### src/rtl/multi_edge_debouncer_pkg.sv
// Shared types and default timing for the multi-channel debouncer.
// Default constants assume a 100 MHz system clock.
package multi_edge_debouncer_pkg;

  typedef enum logic [1:0] {
    IDLE   = 2'd0,
    DELAY  = 2'd1,
    REPEAT = 2'd2
  } rpt_state_e;

  localparam int SYS_CLK_HZ                   = 100_000_000;
  localparam int DEFAULT_DEBOUNCE_CYCLES      = SYS_CLK_HZ / 200;  // 5 ms
  localparam int DEFAULT_REPEAT_DELAY_CYCLES  = SYS_CLK_HZ / 2;    // 500 ms
  localparam int DEFAULT_REPEAT_PERIOD_CYCLES = SYS_CLK_HZ / 10;   // 100 ms

  // Repeat counter width; floored at 1 so a 1-cycle delay/period still has a counter bit.
  function automatic int rpt_cnt_width(input int delay_cycles, input int period_cycles);
    int longest;
    int w;
    longest = (delay_cycles > period_cycles) ? delay_cycles : period_cycles;
    w = $clog2(longest);
    return (w < 1) ? 1 : w;
  endfunction

endpackage

### src/rtl/multi_edge_debouncer_debounce_channel.sv
// One debounced channel: two-flop synchroniser, debounce counter, auto-repeat FSM.
// Repeat FSM state is exported on rpt_state for observation.
module debounce_channel
  import multi_edge_debouncer_pkg::*;
#(
  parameter int DEBOUNCE_CYCLES      = DEFAULT_DEBOUNCE_CYCLES,
  parameter int REPEAT_EN            = 0,
  parameter int REPEAT_DELAY_CYCLES  = DEFAULT_REPEAT_DELAY_CYCLES,
  parameter int REPEAT_PERIOD_CYCLES = DEFAULT_REPEAT_PERIOD_CYCLES
) (
  input  logic       clk,
  input  logic       rst_n,
  input  logic       pin,
  output logic       level,
  output logic       rise,
  output logic       fall,
  output logic       rpt,
  output rpt_state_e rpt_state
);

  localparam int DB_W = $clog2(DEBOUNCE_CYCLES + 1);
  localparam int RC_W = rpt_cnt_width(REPEAT_DELAY_CYCLES, REPEAT_PERIOD_CYCLES);
  localparam logic [DB_W-1:0] DB_LAST     = DB_W'(DEBOUNCE_CYCLES - 1);
  localparam logic [RC_W-1:0] DELAY_LOAD  = RC_W'(REPEAT_DELAY_CYCLES - 1);
  localparam logic [RC_W-1:0] PERIOD_LOAD = RC_W'(REPEAT_PERIOD_CYCLES - 1);
  localparam bit              RPT_ON      = (REPEAT_EN != 0);

  logic            sync1_q, sync1_d;
  logic            sync2_q, sync2_d;
  logic [DB_W-1:0] db_cnt_q, db_cnt_d;
  logic            level_q, level_d;
  logic            rise_q, rise_d;
  logic            fall_q, fall_d;
  logic            rpt_q, rpt_d;
  logic [RC_W-1:0] rc_q, rc_d;
  rpt_state_e      state_q, state_d;

  always_comb begin
    sync1_d  = pin;
    sync2_d  = sync1_q;
    db_cnt_d = '0;
    level_d  = level_q;
    rise_d   = 1'b0;
    fall_d   = 1'b0;
    state_d  = state_q;
    rc_d     = rc_q;
    rpt_d    = 1'b0;

    // The counter holds mismatches seen so far; the DEBOUNCE_CYCLES-th one flips level.
    if (sync2_q != level_q) begin
      if (db_cnt_q == DB_LAST) begin
        level_d = ~level_q;
        rise_d  = ~level_q;
        fall_d  = level_q;
      end else begin
        db_cnt_d = db_cnt_q + DB_W'(1);
      end
    end

    // Keyed off the next level so a fall cycle can never also carry a repeat pulse.
    if (!level_d || !RPT_ON) begin
      state_d = IDLE;
      rc_d    = '0;
    end else begin
      case (state_q)
        IDLE: begin
          if (rise_d) begin
            state_d = DELAY;
            rc_d    = DELAY_LOAD;
          end
        end
        DELAY, REPEAT: begin
          if (rc_q == '0) begin
            state_d = REPEAT;
            rpt_d   = 1'b1;
            rc_d    = PERIOD_LOAD;
          end else begin
            rc_d = rc_q - RC_W'(1);
          end
        end
        default: begin
          state_d = IDLE;
          rc_d    = '0;
        end
      endcase
    end
  end

  always_ff @(posedge clk or negedge rst_n) begin
    if (!rst_n) begin
      sync1_q  <= 1'b0;
      sync2_q  <= 1'b0;
      db_cnt_q <= '0;
      level_q  <= 1'b0;
      rise_q   <= 1'b0;
      fall_q   <= 1'b0;
      rpt_q    <= 1'b0;
      rc_q     <= '0;
      state_q  <= IDLE;
    end else begin
      sync1_q  <= sync1_d;
      sync2_q  <= sync2_d;
      db_cnt_q <= db_cnt_d;
      level_q  <= level_d;
      rise_q   <= rise_d;
      fall_q   <= fall_d;
      rpt_q    <= rpt_d;
      rc_q     <= rc_d;
      state_q  <= state_d;
    end
  end

  assign level     = level_q;
  assign rise      = rise_q;
  assign fall      = fall_q;
  assign rpt       = rpt_q;
  assign rpt_state = state_q;

endmodule

### src/rtl/multi_edge_debouncer.sv
// Multi-channel pin debouncer with edge pulses and optional auto-repeat.
// Each channel is independent; per-channel repeat state is packed into dbg_rpt_state.
module multi_edge_debouncer
  import multi_edge_debouncer_pkg::*;
#(
  parameter int CHANNELS             = 4,
  parameter int DEBOUNCE_CYCLES      = DEFAULT_DEBOUNCE_CYCLES,
  parameter int REPEAT_EN            = 0,
  parameter int REPEAT_DELAY_CYCLES  = DEFAULT_REPEAT_DELAY_CYCLES,
  parameter int REPEAT_PERIOD_CYCLES = DEFAULT_REPEAT_PERIOD_CYCLES
) (
  input  logic                  clk,
  input  logic                  rst_n,
  input  logic [CHANNELS-1:0]   pin,
  output logic [CHANNELS-1:0]   level,
  output logic [CHANNELS-1:0]   rise,
  output logic [CHANNELS-1:0]   fall,
  output logic [CHANNELS-1:0]   rpt,
  output logic [2*CHANNELS-1:0] dbg_rpt_state
);

  for (genvar i = 0; i < CHANNELS; i++) begin : g_ch
    rpt_state_e ch_state;

    debounce_channel #(
      .DEBOUNCE_CYCLES      (DEBOUNCE_CYCLES),
      .REPEAT_EN            (REPEAT_EN),
      .REPEAT_DELAY_CYCLES  (REPEAT_DELAY_CYCLES),
      .REPEAT_PERIOD_CYCLES (REPEAT_PERIOD_CYCLES)
    ) u_ch (
      .clk       (clk),
      .rst_n     (rst_n),
      .pin       (pin[i]),
      .level     (level[i]),
      .rise      (rise[i]),
      .fall      (fall[i]),
      .rpt       (rpt[i]),
      .rpt_state (ch_state)
    );

    assign dbg_rpt_state[2*i +: 2] = ch_state;
  end

endmodule

### config.mk
export PLATFORM = ihp-sg13g2
export DESIGN_NAME = multi_edge_debouncer
export DESIGN_NICKNAME = d
export VERILOG_FILES = /design/src/rtl/multi_edge_debouncer_pkg.sv /design/src/rtl/multi_edge_debouncer_debounce_channel.sv /design/src/rtl/multi_edge_debouncer.sv
export SDC_FILE = /design/constraint.sdc
export NUM_CORES = 1
export LEC_CHECK = 0
export ABC_AREA = 1
export BUFFER_PORTS_ARGS = -buffer_cell sg13g2_buf_2
export CAP_MARGIN = 0
export CORE_MARGIN = 20
export CORE_UTILIZATION = 40
export CTS_BUF_LIST = sg13g2_buf_16
export DETAILED_ROUTE_END_ITERATION = 8
export RECOVER_POWER = 100
export REMOVE_ABC_BUFFERS = 1
export SLEW_MARGIN = 20
export SYNTH_ARGS = -nofsm -noshare
export SYNTH_HDL_FRONTEND = slang
export SYNTH_HIERARCHICAL = 1
export SYNTH_SLANG_ARGS = --single-unit
### constraint.sdc
create_clock -name clk -period 2 [get_ports clk]
set_clock_uncertainty 0.05 [all_clocks]
set_input_delay 0.4 -clock clk [delete_from_list [all_inputs] [get_ports clk]]
set_output_delay 0.4 -clock clk [all_outputs]
set_load 0.005 [all_outputs]
**Word-level counts from Yosys, hierarchy flattened**

Index checks and enable logic that the tools add are counted.
W data, S select, Z words.

- $add $sub $neg: 4
- Equality and inequality tests: 8
- Mux-type cells: 24
- Bitwise logic cells: 4
- Reduce and logical (&&, ||, !) cells: 4

Operators with widths:

| kind | count |
|---|---|
| $mux W19 | 8 |
| $add A19 B1 Y19 const B | 4 |
| $eq A19 B19 Y1 const B | 4 |
| $mux W1 | 16 |
| $reduce_and A2 Y1 | 4 |
| $ne A1 B1 Y1 | 4 |
| $not A1 Y1 | 4 |

- Bits in registers: 96

**Longest topological paths before layout**

Gate-level depths: netlist of run 1.

- Word-level depth: 3
- Gate-level depth with buffers: 10
- Depth with buffers taken out: 10

**Cells and area by module**

The synthesis of run 1 kept the hierarchy.

Modules (own cells, without submodules):

| module | instances | cells each | area an instance (um^2) |
|---|---|---|---|
| debounce_channel | 4 | 120 | 1959.6 |

**Worst setup path before layout of run 1**

Ideal clock, no wire load.

- Path type: register to register
- Start: register g_ch[0].u_ch.db_cnt_q[0]
- End: register g_ch[0].u_ch.db_cnt_q[16]
- Setup time: 0.119 ns
- Data arrival time: 1.277 ns
- Data required time: 1.831 ns
- Path slack: 0.554 ns
- Stages on the path, launching flop included: 11
- Buffers on the path: 0
- Clock period less this slack: 1.446 ns
- Path through: dfrbpq_1 > nand2_2 > nor3_2 > nand4_1 > nor3_2 > nand4_1 > nor3_2 > nand2_2 > nor2b_2 > nor2_1 > nor2_2

- Word-level cells in the longest chain between the ends: 3
- Elaborated cells between the ends (all ways): 4

RTL lines:

| element | RTL line | RTL |
|---|---|---|
| start, declared | multi_edge_debouncer_debounce_channel.sv:30 | `logic [DB_W-1:0] db_cnt_q, db_cnt_d;` |
| start signal, assigned | multi_edge_debouncer_debounce_channel.sv:103 | `db_cnt_q <= db_cnt_d;` |
| $add A19 B1 Y19 / $eq A19 B19 Y1 (equally long branches) | multi_edge_debouncer_debounce_channel.sv:56, multi_edge_debouncer_debounce_channel.sv:51 |  |
| $mux W19 (*) | multi_edge_debouncer_debounce_channel.sv:51 | `if (db_cnt_q == DB_LAST) begin` |
| $mux W19 (*) | multi_edge_debouncer_debounce_channel.sv:50 | `if (sync2_q != level_q) begin` |
| via g_ch[0].u_ch.db_cnt_d[16] | multi_edge_debouncer_debounce_channel.sv:30 |  |

Mark *: on every way through the listed nets, which the timed path passes. The rest lies on a longest branch.
A chain may end at the register's enable or synchronous reset.

**Worst setup path after layout of run 1**

- Start: register g_ch[1].u_ch.db_cnt_q[0]
- End: register g_ch[1].u_ch.db_cnt_q[15]

- Word-level cells in the longest chain between the ends: 3
- Elaborated cells between the ends (all ways): 4

RTL lines:

| element | RTL line |
|---|---|
| start, declared | multi_edge_debouncer_debounce_channel.sv:30 |
| start signal, assigned | multi_edge_debouncer_debounce_channel.sv:103 |
| $add A19 B1 Y19 / $eq A19 B19 Y1 (equally long branches) | multi_edge_debouncer_debounce_channel.sv:56, multi_edge_debouncer_debounce_channel.sv:51 |
| $mux W19 (*) | multi_edge_debouncer_debounce_channel.sv:51 |
| $mux W19 (*) | multi_edge_debouncer_debounce_channel.sv:50 |
| via g_ch[1].u_ch.db_cnt_d[15] | multi_edge_debouncer_debounce_channel.sv:30 |

Marks and branches as above.

==> metrics.md, run 1 <==
| Metric | Value |
|---|---|
| Max-Cap Viols | 0 |
| DR pass1 iterations | 4 |
| TritonCTS Buffers | 17 |
| # IOs | 30 |
| Final nets | 537 |
| Synth warn | 7 |
| Synth top area cells | dfrbpq_1, nor2_1, nor3_1 |
| Worst path cell trace | nand2_1, nor3_2, nand4_1, nor3_2, nand4_1, nor3_2, nand2_1, inv_1, nor2_1, nor3_2 |
| Row count | 36 |
| Internal power | 3.86 mW |
| Most used cell, CP | nor3_2 |
| Post-synth top cells | dfrbpq_1, inv_1, nor2_1 |
| Crit path max-delay cell type | nand4_1 |
| Synth Register Bits | 96 |
| Most numerous cell in the Yosys netlist | dfrbpq_1 |
| TritonCTS clock tree | done |
| Post-synth top area cell | dfrbpq_1 |
| Worst slew pin tran | 282 ps |
| Grt ovf | 0 |
| Hold Path Class | reg2reg |
| Metal2 global-route usage | 12.4% |
| Routed wire length | 10.7 mm |
| First-pass GRT wire length | 18.0 mm |
| Fin crit period | 1790 ps |
| CP startpoint kind | flop |
| CP Class | reg2reg |
| DPL Wire Length | 7.93 mm |
| Initial antenna violation count | 0 |
| Tap cells | 0 |
| Sequential Power Share | 58.9% |
| Post-Place Cells | 510 |
| Clock-pin transition on the worst setup and hold timing paths | 20 ps |
| Grt Metal4 use | 0.0424% |
| Die footprint | 0.0324 mm² |
| WHS | 140 ps |
| Htree depth | 4 |
| Seq/Total Area, Yosys | 60.0% |
| Initial core utilization | 41.2% |
| Remaining DRCs | 0 |
| Total GRT Usage | 4.78% |
| Primary FF master, synth | dfrbpq_1 |
| CP max stage delay | 240 ps |
| Antenna diodes | 0 |
| Worst skew pair latency | 210 ps |
| RSZ-0062 raised after global routing | no |
| Final Max Slew Viols | 0 |
| Largest net degree at the start of global routing | 17 |
| Register area | 0.00470 mm² |
| Leakage | 678 nW |
| Switching portion of total power | 13.5% |
| Finished Core Util | 46.4% |
| Vias per cell | 5.91 |
| Share of the synthesized area in the top cell type | 60.0% |
| Run status | finished, violations left |
| Worst vdd ir | 9390 µV |
| Final Hold Vio Count | 0 |
| Share of layout cells above drive strength 1 | 8.88% |
| Die H | 180 µm |
| IO Port Bufs | 17 |
| Reg-to-Reg Start | g_ch[1].u_ch/db_cnt_q[0] |
| Cell Count, Final, Fillers Out | 529 |
| Antenna Nets Post-Route | 0 |
| Comb pwr share | 1.7% |
| CTS Sinks | 96 |
| Synth cell types | 17 |
| Vias | 3,128 |
| # setup viols final | 0 |
| WL/cell | 20.2 µm |
| Critical path arrival | 1820 ps |
| Iter 0 DRT Violations | 191 |
| Clock share of power | 39.4% |
| GR peak layer | Metal2 |
| Root Driver | buf_16 |
| Pwr Density | 506 mW/mm² |
| Fin Setup TNS | 0 ps |
| Avg Cell Area, Syn | 16.3 µm² |
| Net Sw Power | 0.601 mW |
| Synthesized area | 0.00784 mm² |
| Area grow syn2layout | 12.6% |
| Filler cell count | 1,110 |
| Max Clock Freq | 558 MHz |
| Number of global-route vias before repair | 3,142 |
| Multi-input logic area | 0.00249 mm² |
| Post-cts sizing count | 0 |
| Rel. slew slack | 88.8% |
| RePlAce Congestion | 0.470 |
| DIE WIDTH | 180 µm |
| Worst Setup End Kind | flop |
| Final period util | 89.6% |
| Mapped Cells | 480 |
| WP data required | 2030 ps |
| Hold path start | g_ch[0].u_ch/sync1_q |
| Crit path from | g_ch[1].u_ch/db_cnt_q[0] |
| Max-fanout violation count | 1 |
| CP max FO | 6 |
| Metal3 usage | 7.25% |
| Clock Path Buffers | 2 |
| Core outline area | 0.0190 mm² |
| Failing checks | max-fanout violations |
==> kinds of logic (layout without fill, tap and decap cells) <==
kind of cell              count (synthesis)  in the layout  share of synthesized area [%]
DFF                                      96             96                           60.0
other                                     4             12                          0.370
AOI/OAI and AO/OA                        12             12                           1.39
xor gates and xnor gates                  4              4                          0.741
and+or+nand+nor                         260            260                           29.9
buffers and inverters                   104            145                           7.59
==> per-stage QoR <==
stage               cell area (µm²)  total power [mW]  setup slack, ps
floorplan                      7780              2.68              554
global placement               8090              2.72              331
detailed placement             8090              2.73              221
CTS                            8860              4.50              201
global route                   8830              4.58             39.5
finish                         8830              4.47              208
==> cell usage in the layout (no fill, tap or decap) <==
cell	netlist	final
dfrbpq_1	96	96
inv_1	88	88
nor2_1	84	84
nor3_1	64	64
nand2_1	40	46
buf_1	16	36
nand4_1	20	20
buf_16	0	17
nor3_2	16	16
nor4_1	12	12
a21oi_1	12	12
tielo	4	12
nand3_1	4	4
xnor2_1	4	4
nor2b_2	4	4
nor2_2	4	4
nor2b_1	4	4
buf_2	0	4
nand2_2	8	2
==> power by group through the flow <==
stage	registers [mW]	clock network, mW	logic, mW
final	2.63	1.76	0.0742
after global routing	2.63	1.87	0.0865
after CTS	2.63	1.80	0.0761
after detailed placement	2.65	0	0.0756
after global placement	2.65	0	0.0745
after floorplan	2.65	0	0.0301
==> worst paths after layout <==
path | end | slack (ps) | depth (start not counted)
setup / recovery | g_ch[1].u_ch/db_cnt_q[15] | 210 | 10
hold / removal | g_ch[0].u_ch/sync2_q | 140 | 0
setup reg to reg | g_ch[1].u_ch/db_cnt_q[15] | 210 | 10
hold reg to reg | g_ch[0].u_ch/sync2_q | 140 | 0
max in group asynchronous | g_ch[3].u_ch/db_cnt_q[2] | 910 | 3
min in group asynchronous | g_ch[0].u_ch/db_cnt_q[18] | 470 | 1
==> flip-flops by register name, indices dropped and copies added, names as in the netlist <==
| signal | cells |
|---|---|
| g_ch.u_ch/level | 4 |
| g_ch.u_ch/sync1_q | 4 |
| g_ch.u_ch/db_cnt_q | 76 |
| g_ch.u_ch/sync2_q | 4 |
| g_ch.u_ch/fall | 4 |
| g_ch.u_ch/rise | 4 |
==> area by class of cell <==
class                      count  area share (%)
multi-input combinational    276            28.2
inverter                      88            5.43
timing repair buffer          40            3.37
sequential                    96            53.3
clock buffer                  17            8.74
tie                           12           0.987
==> metal layers <==
layer	up-vias	share of wire [%]	wire length [µm]
Metal1	1697	-	-
Metal2	1393	56	5990
Metal3	38	43	4540
Metal4	0	1.2	127
Metal5	-	0	0
==> critical path, delay by kind of cell, from the launching register on <==
family                 cells  cell delay [ps]
flip-flops                 1              190
AND/OR/NAND/NOR            9             1350
buffers and inverters      1               70
==> repair_timing <==
action                                  in CTS  in global routing
hold buffers                                 0                  0
setup buffers                                0                  2
endpoints found under the setup margin       0                  3
(Power assumes the default switching activity.)
==> run 2, diff against run 1 <==
- CORE_ASPECT_RATIO: default -> 0.7
- HOLD_SLACK_MARGIN: default -> 0.03
- clock period: 2 -> 1.56 ns (I/O delays scaled with it)
==> metrics.md, run 2 (synthesis results as in run 1) <==
| Metric | Value |
|---|---|
| Crit path max-delay cell type | dfrbpq_1 |
| Vias per cell | 5.80 |
| Leakage | 656 nW |
| Most used cell, CP | nor3_2 |
| IO Port Bufs | 17 |
| WL/cell | 20.3 µm |
| Crit path from | g_ch[3].u_ch/db_cnt_q[1] |
| Initial core utilization | 41.4% |
| Final nets | 579 |
| Max reg flops | 76 |
| Internal power | 4.96 mW |
| Area grow syn2layout | 17.9% |
| Clock share of power | 39.5% |
| Filler cell count | 1,077 |
| Most frequent cells in the layout | dfrbpq_1, inv_1, nor2_1 |
| Max Clock Freq | 654 MHz |
| Antenna Nets Post-Route | 0 |
| Worst slew pin tran | 333 ps |
| TritonCTS clock tree | done |
| CP startpoint kind | flop |
| Worst path cell trace | nand2_2, nor3_2, nand4_1, nor3_2, nand4_1, nor3_2, buf_8, nand2_2, nor2b_2, buf_2, nor3_2 |
| Worst Setup End Kind | flop |
| DIE WIDTH | 207 µm |
| Dpl ws | 35.8 ps |
| Most common cell after layout, fill and taps aside | dfrbpq_1 |
| Die H | 157 µm |
| DPL Wire Length | 8.50 mm |
| Kind of cell adding the most delay to the critical path | simple AND/OR/NAND/NOR gates |
| Critical path arrival | 1580 ps |
| Root Driver | buf_16 |
| Reg-to-Reg Start | g_ch[3].u_ch/db_cnt_q[1] |
| Fin crit period | 1530 ps |
| Metal3 wire length | 5.43 mm |
| Worst vdd ir | 7280 µV |
| Clock-pin transition on the worst setup and hold timing paths | 20 ps |
| Multi-input logic area | 0.00254 mm² |
| Sequential Power Share | 58.7% |
| Routed length on Metal2 | 6.02 mm |
| WHS | 131 ps |
| Net Sw Power | 0.794 mW |
| Finished Core Util | 48.8% |
| WL Metal4 | 153 µm |
| Largest net degree at the start of global routing | 17 |
| CP max FO | 6 |
| Vias | 3,313 |
| Failing checks | max-fanout violations |
| Tap cells | 0 |
| Register area | 0.00472 mm² |
| Biggest register | g_ch.u_ch/db_cnt_q |
| Final Max Slew Viols | 0 |
| Cell Count, Final, Fillers Out | 571 |
| TritonCTS Buffers | 17 |
| Die footprint | 0.0326 mm² |
| Iter 0 DRT Violations | 129 |
| Share of layout cells above drive strength 1 | 13.7% |
| First-pass GRT wire length | 18.3 mm |
| Core outline area | 0.0189 mm² |
| Design Power | 5.76 mW |
| Grt ovf | 0 |
| Htree depth | 4 |
| Switching portion of total power | 13.8% |
| Remaining DRCs | 0 |
| CTS Sinks | 96 |
| WP data required | 1610 ps |
| Fin area | 0.00924 mm² |
| Clock Path Buffers | 2 |
| Total GRT Usage | 4.90% |
| Final Hold Vio Count | 0 |
| DR pass1 iterations | 4 |
| CP Class | reg2reg |
| RSZ-0062 raised after global routing | yes |
| Number of global-route vias before repair | 3,227 |
| Initial antenna violation count | 0 |
| Final period util | 98.0% |
| Run status | finished, violations left |
| Fin Setup TNS | 0 ps |
| Routed wire length | 11.6 mm |
| Hold Path Class | in2reg |
| Row count | 30 |
| Max-fanout violation count | 1 |
| Worst skew pair latency | 220 ps |
| CP max stage delay | 190 ps |
| # IOs | 30 |
| RePlAce Congestion | 0.485 |
| Buffers & Inverters on Critical Path | 2 |
| Setup ws final | 30.5 ps |
| Comb pwr share | 1.8% |
| Max-Cap Viols | 0 |
| Pwr Density | 623 mW/mm² |
| Post-Place Cells | 528 |
| Hold path start | pin[3] |
| Antenna diodes | 0 |
| # setup viols final | 0 |
| Placed Area | 0.00823 mm² |
| Rel. slew slack | 86.7% |
[run 2: cell count changes in the layout (fill, tap and decap cells not counted), moves of 4 or more]
| cell | previous run | this run |
|---|---|---|
| nor2_1 | 84 | 80 |
| dfrbpq_1 | 96 | 88 |
| inv_1 | 88 | 83 |
| buf_2 | 4 | 8 |
| buf_1 | 36 | 72 |
| nand2_2 | 2 | 8 |
| nor2_2 | 4 | 8 |
| dfrbpq_2 | 0 | 8 |
| nand2_1 | 46 | 40 |
| inv_2 | 0 | 5 |
[run 2: power by group through the flow]
stage	registers, mW	clock network [mW]	logic, mW
after floorplan	3.40	0	0.0386
after global placement	3.40	0	0.0972
after detailed placement	3.40	0	0.100
after CTS	3.37	2.31	0.100
after global routing	3.38	2.40	0.120
final	3.38	2.28	0.105
[run 2: final cells by class]
type	count	area share, %
sequential	96	51.0
multi-input combinational	276	27.4
clock buffer	17	8.34
timing repair buffer	82	6.95
inverter	88	5.28
tie	12	0.942
[run 2: worst paths after layout]
path	endpoint	slack (ps)	cells after the start
min in group asynchronous	g_ch[0].u_ch/db_cnt_q[9]	350	1
worst min register to register	g_ch[2].u_ch/sync2_q	140	0
max in group asynchronous	g_ch[2].u_ch/db_cnt_q[1]	580	3
worst max register to register	g_ch[3].u_ch/db_cnt_q[15]	30	11
worst min-delay path	g_ch[3].u_ch/sync1_q	130	1
worst max-delay path	g_ch[3].u_ch/db_cnt_q[15]	30	11
[run 2: repair_timing]
item,CTS,global route
gates resized for setup,0,21
hold buffers,0,0
setup buffers,0,26
setup endpoints to repair,0,19
[run 2: routing by layer]
metal	track usage (%)	share of wire, %	up-vias
Metal5	0	0	-
Metal4	0	1.3	0
Metal3	8.60	47	31
Metal2	11.3	52	1503
Metal1	-	-	1779
